File: config.mk
export PLATFORM = asap7
export DESIGN_NAME = des_block_loader
export DESIGN_NICKNAME = d
export VERILOG_FILES = /design/src/rtl/des_io_pkg.sv /design/src/rtl/des_byte_assembler.sv /design/src/rtl/des_block_loader.sv
export SDC_FILE = /design/constraint.sdc
export NUM_CORES = 1
export LEC_CHECK = 0
export ABC_AREA = 0
export BUFFER_PORTS_ARGS = -buffer_cell BUFx2_ASAP7_75t_R
export CAP_MARGIN = 20
export CORE_MARGIN = 2
export CORE_UTILIZATION = 45
export CORNER = BC
export CTS_CLUSTER_SIZE = 16
export DETAILED_ROUTE_END_ITERATION = 12
export PLACE_DENSITY = 0.66
export SLEW_MARGIN = 20
export SYNTH_ARGS = -nofsm -noshare
export SYNTH_HDL_FRONTEND = slang
export SYNTH_SLANG_ARGS = --single-unit
File: constraint.sdc
# times in ps, capacitances in fF
create_clock -name clk -period 302 [get_ports clk]
set_input_delay 60.4 -clock clk [delete_from_list [all_inputs] [get_ports clk]]
set_output_delay 60.4 -clock clk [all_outputs]
set_load 0.5 [all_outputs]
File: src/rtl/des_io_pkg.sv
// Shared widths and the left/right half pair for the DES block I/O path.
package des_io_pkg;

    localparam int unsigned BLOCK_W     = 64;
    localparam int unsigned HALF_W      = 32;
    localparam int unsigned BLOCK_BYTES = 8;
    localparam int unsigned IDX_W       = $clog2(BLOCK_BYTES);

    typedef struct packed {
        logic [HALF_W-1:0] left;
        logic [HALF_W-1:0] right;
    } half_pair_t;

    // Upper word of the block becomes the left half.
    function automatic half_pair_t split_block(input logic [BLOCK_W-1:0] blk);
        return half_pair_t'(blk);
    endfunction

endpackage

File: src/rtl/des_byte_assembler.sv
// Collects bytes MSB-first into a 64-bit block and holds one completed
// block in place while the output slot is busy.
module des_byte_assembler
    import des_io_pkg::*;
(
    input  logic               clk,
    input  logic               rst_n,
    input  logic               clear,
    input  logic [7:0]         byte_in,
    input  logic               byte_valid,
    output logic               byte_ready,
    input  logic               slot_free,
    output logic               load,
    output logic [BLOCK_W-1:0] load_data,
    output logic               partial
);

    logic [IDX_W-1:0]   idx;
    logic [BLOCK_W-1:0] shreg;
    logic               asm_full;
    logic               accept;
    logic               last;
    logic [BLOCK_W-1:0] assembled;

    assign accept     = byte_valid && !asm_full && !clear;
    assign last       = (idx == IDX_W'(BLOCK_BYTES - 1));
    assign assembled  = {shreg[BLOCK_W-9:0], byte_in};
    assign byte_ready = !asm_full;
    assign partial    = (idx != '0) && !asm_full;

    // A completing byte bypasses the shift register when the slot is free.
    assign load      = !clear && slot_free && (asm_full || (accept && last));
    assign load_data = asm_full ? shreg : assembled;

    always_ff @(posedge clk or negedge rst_n) begin
        if (!rst_n) begin
            idx      <= '0;
            shreg    <= '0;
            asm_full <= 1'b0;
        end else if (clear) begin
            idx      <= '0;
            asm_full <= 1'b0;
        end else begin
            if (accept) begin
                shreg <= assembled;
                idx   <= idx + IDX_W'(1);
            end
            if (asm_full && slot_free) begin
                asm_full <= 1'b0;
            end else if (accept && last && !slot_free) begin
                asm_full <= 1'b1;
            end
        end
    end

endmodule

File: src/rtl/des_block_loader.sv
// Byte-to-block loader: presents assembled 64-bit blocks as left/right
// halves over a valid/ready handshake and counts delivered blocks.
module des_block_loader
    import des_io_pkg::*;
#(
    parameter int unsigned COUNT_W = 16
) (
    input  logic               clk,
    input  logic               rst_n,
    input  logic               clear,
    input  logic [7:0]         byte_in,
    input  logic               byte_valid,
    output logic               byte_ready,
    output logic [HALF_W-1:0]  left_out,
    output logic [HALF_W-1:0]  right_out,
    output logic               blk_valid,
    input  logic               blk_ready,
    output logic               partial,
    output logic [COUNT_W-1:0] blk_count
);

    logic               slot_free;
    logic               handshake;
    logic               load;
    logic [BLOCK_W-1:0] load_data;
    half_pair_t         load_pair;

    assign slot_free = !blk_valid || blk_ready;
    assign handshake = blk_valid && blk_ready && !clear;
    assign load_pair = split_block(load_data);

    des_byte_assembler u_asm (
        .clk        (clk),
        .rst_n      (rst_n),
        .clear      (clear),
        .byte_in    (byte_in),
        .byte_valid (byte_valid),
        .byte_ready (byte_ready),
        .slot_free  (slot_free),
        .load       (load),
        .load_data  (load_data),
        .partial    (partial)
    );

    always_ff @(posedge clk or negedge rst_n) begin
        if (!rst_n) begin
            left_out  <= '0;
            right_out <= '0;
            blk_valid <= 1'b0;
            blk_count <= '0;
        end else begin
            if (clear) begin
                blk_valid <= 1'b0;
            end else if (load) begin
                left_out  <= load_pair.left;
                right_out <= load_pair.right;
                blk_valid <= 1'b1;
            end else if (handshake) begin
                blk_valid <= 1'b0;
            end
            if (handshake) begin
                blk_count <= blk_count + COUNT_W'(1);
            end
        end
    end

endmodule

==> impl_metrics.py <==
metrics = {
    "outcome": {
        "run_status": "complete, no violations",
    },
    "sta": {
        "timing.final.setup_violations": 0,
        "unrepaired_setup_endpoints_after_global_routing": "no",
        "timing.final.hold_violations": 0,
        "report.final.slew_viol_count": 0,
        "finalCritPeriodShare_pct": 81.0,
        "maxSlewHeadroom_pct": 47.6,
        "timing_worst_slew_pin_value_ps": 168,
        "timing.setup.tns_ps": 0,
        "max_freq_mhz": 4090,
        "timing.final.crit_period_ps": 245,
        "finClkSkew_ps": 5.44,
    },
    "logic_synthesis": {
        "synthDistinctLibCells": 22,
        "synth_warnings": 1,
        "yosys_register_bits": 149,
        "yosys.area.top_type_share_pct": 52.3,
        "synthesized_instance_count": 729,
        "cell_area_after_synthesis_um2": 108,
        "synth_area_leaders": "DFFASRHQNx1_ASAP7_75t_R, AND2x2_ASAP7_75t_R, OAI21x1_ASAP7_75t_R",
        "synth_seq_area_share_pct": 52.3,
        "synth_top_area_cell": "DFFASRHQNx1_ASAP7_75t_R",
        "post_synth.cell_area_avg_um2": 0.148,
    },
    "min_path": {
        "hold_path.class": "in2reg",
        "min_path_cells": 2,
    },
    "global_route": {
        "grt_pass1_wl_um": 3470,
        "grt_total_usage_pct": 6.87,
        "first_global_vias": 6385,
        "pin_count_of_the_biggest_net_entering_global_routing": 73,
        "grt.overflow.total": 0,
    },
    "floorplanning": {
        "io_pins": 96,
        "core_um2": 233,
        "die_x_um": 19.5,
        "initial_util_pct": 46.4,
        "die_area_um2": 380,
        "floorplan.die.height_um": 19.5,
        "placement_rows": 56,
    },
    "final_layout": {
        "final_nets": 968,
        "layout.area.seq_um2": 56.5,
        "drive_gt1_share_pct": 29.6,
        "number_of_fill_cells": 1316,
        "antenna_cells_inserted": 0,
        "instances_no_fill": 1078,
        "flow.area_growth_from_synthesis_pct": 18.4,
        "multi_input_comb_area_um2": 44.0,
        "postLayoutCoreUtil_pct": 55.0,
    },
    "routing": {
        "drt-pass1-iter-count": 4,
        "avgRoutedWirePerCell_um": 1.98,
        "route.detailed.drc": 0,
        "drt_iter0_markers": 240,
        "totalWireLength_um": 2130,
        "routed-via-count": 6870,
        "route.detailed.vias_per_inst": 6.37,
        "drtAntennaViolNets": 0,
    },
    "cts": {
        "cts_num_sinks": 149,
        "cts_inserted_buffers": 17,
        "clk_root_buffer_cell": "BUFx4_ASAP7_75t_R",
        "cts_setup_buffers": 0,
        "ctsHtreeMaxLevel": 4,
        "tritoncts": "built",
        "clock_latency_ps": 63,
        "buffer_depth_of_the_longest_clock_path": 2,
        "ctsResizeCount": 0,
        "clkSlewWorstSetupHoldPaths_ps": 14,
    },
    "worst_setup_path": {
        "cell_depth_of_the_worst_flop_to_flop_path": 5,
        "critical_path_peak_fanout": 66,
        "timing.critical_path.depth": 5,
        "cpPeakStageDelay_ps": 46,
        "setup.worst_path.end": "left_out[5]",
        "cp-end-kind": "flip-flop",
        "crit_start": "u_asm.asm_full",
        "crit_required_ps": 348,
        "crit_path_frequent_cell": "BUFx3_ASAP7_75t_R",
        "critPathLaunchType": "flip-flop",
        "slowest_cell_on_the_critical_path": "BUFx3_ASAP7_75t_R",
        "start_of_the_worst_register_to_register_path": "u_asm.asm_full",
        "timing.setup.critical_path_class": "reg2reg",
        "reg2reg_to": "left_out[5]",
        "setup.reg_to_reg.worst_slack_ps": 57,
        "worst-path-buf-inv": 2,
        "timing.critical_path.arrival_ps": 291,
        "timing.critical_path.cells": "BUFx3, OA31x2, BUFx3, OR3x1, OAI21x1",
        "cp_top_family": "buffers and inverters",
    },
    "power_and_ir_drop": {
        "worst_ir_drop_vdd_mv": 4.73,
        "power_density_nw_per_um2": 15500,
        "leakagePower_nw": 67.8,
    },
    "placed_design": {
        "place.gp.congestion": 0.549,
        "port_buffers": 95,
        "hpwlAfterDp_um": 1450,
        "place_inst": 1047,
    },
    "job": {
        "drv.max_cap_violation_count": 0,
    },
}
==> layout by cell type, fill, tap and decap left out, types with 10 or more instances in the layout <==
cell | Yosys | final
BUFx2_ASAP7_75t_R | 49 | 97
INVx1_ASAP7_75t_R | 87 | 87
BUFx3_ASAP7_75t_R | 0 | 10
OR3x1_ASAP7_75t_R | 68 | 68
OAI21x1_ASAP7_75t_R | 58 | 58
NOR2x1_ASAP7_75t_R | 20 | 18
DFFASRHQNx1_ASAP7_75t_R | 149 | 149
AND2x2_ASAP7_75t_R | 116 | 116
AO21x1_ASAP7_75t_R | 72 | 72
BUFx10_ASAP7_75t_R | 0 | 16
TIEHIx1_ASAP7_75t_R | 1 | 149
AOI21x1_ASAP7_75t_R | 57 | 57
==> sequential cells by signal, indices dropped and copies added, names as in the netlist <==
name            flops
u_asm.idx           3
u_asm.shreg        64
blk_valid           1
left_out           32
u_asm.asm_full      1
blk_count          16
right_out          32
==> cell type report <==
cell class                      instances  area share [%]
Clock inverter                          5           0.331
Multi-Input combinational cell        441            34.4
Timing Repair Buffer                  110            6.67
Tap cell                              112            2.55
Sequential cell                       149            44.2
Tie cell                              149            5.10
Inverter                               87            2.98
Clock buffer                           25            3.80
==> timing repair <==
| item | 4_1_cts | 5_1_grt |
|---|---|---|
| hold buffers | 1 | 0 |
| endpoints found under the hold margin | 6 | 0 |
| setup endpoints to repair | 0 | 0 |
==> per-stage QoR <==
stage | hold slack [ps] | area (µm²) | setup slack, ps | total power (W)
final | 8.86 | 128 | 57.3 | 0.00199
after global routing | 6.68 | 128 | 57.7 | 0.00205
after CTS | 7.08 | 128 | 66.6 | 0.00200
after detailed placement | 38.0 | 123 | 66.4 | 0.00126
after global placement | 37.7 | 123 | 67.4 | 0.00126
after floorplan | 36.9 | 114 | 95.5 | 0.00116
==> worst min-delay path by stage <==
stage             startpoint       endpoint  slack (ps)
2_1_floorplan    left_out[0]    left_out[0]          37
3_3_place_gp   right_out[10]  right_out[10]          38
3_5_place_dp   right_out[16]  right_out[16]          38
4_1_cts                clear      blk_valid           7
5_1_grt                clear      blk_valid           7
6_report               clear      blk_valid           9
==> Yosys cell counts <==
library cell / n
NAND2x1_ASAP7_75t_R: 2
BUFx2_ASAP7_75t_R: 49
INVx1_ASAP7_75t_R: 87
OAI21x1_ASAP7_75t_R: 58
XNOR2x2_ASAP7_75t_R: 7
XNOR2x1_ASAP7_75t_R: 8
OA31x2_ASAP7_75t_R: 1
BUFx6f_ASAP7_75t_R: 2
AND3x1_ASAP7_75t_R: 2
OR2x2_ASAP7_75t_R: 7
DFFASRHQNx1_ASAP7_75t_R: 149
AO21x1_ASAP7_75t_R: 72
OA21x2_ASAP7_75t_R: 9
OR4x1_ASAP7_75t_R: 4
AOI21x1_ASAP7_75t_R: 57
OR3x1_ASAP7_75t_R: 68
NOR2x1_ASAP7_75t_R: 20
OR5x1_ASAP7_75t_R: 7
OR3x4_ASAP7_75t_R: 2
TIEHIx1_ASAP7_75t_R: 1
XOR2x2_ASAP7_75t_R: 1
AND2x2_ASAP7_75t_R: 116
==> cells by family after synthesis <==
| group | synth area share, % |
|---|---|
| AO/OA/AOI/OAI | 19.3 |
| other | 0.0405 |
| buffers and inverters | 7.10 |
| AND/OR/NAND/NOR | 18.8 |
| XOR/XNOR | 2.48 |
| flip-flops | 52.3 |
==> worst reg2reg max path, delay by kind of cell (launching register included) <==
family	cells	stage delay, ps
compound gates	2	38
buf+inv	2	73
simple gates	1	75
flops	1	43
==> where the power goes <==
| part | total (W) | internal, W | switching, W |
|---|---|---|---|
| logic | 0.000349 | 0.000198 | 0.000152 |
| clock network | 0.000743 | 0.000455 | 0.000288 |
| registers | 0.000892 | 0.000779 | 0.000113 |
| total | 0.00199 | 0.00143 | 0.000553 |
==> per-layer routing <==
layer / up-vias / routed length, µm / share of wire [%] / global-route usage (%)
M6: 0 / 0 / 0 / 0
M7: - / 0 / 0 / 0
M1: 2648 / - / - / -
M2: 3854 / 846 / 40 / 16.2
M5: 0 / 51 / 2.4 / 1.66
M3: 305 / 1080 / 51 / 13.5
M4: 63 / 151 / 7.1 / 2.24
Note: power is estimated with default switching activity, not from simulation.
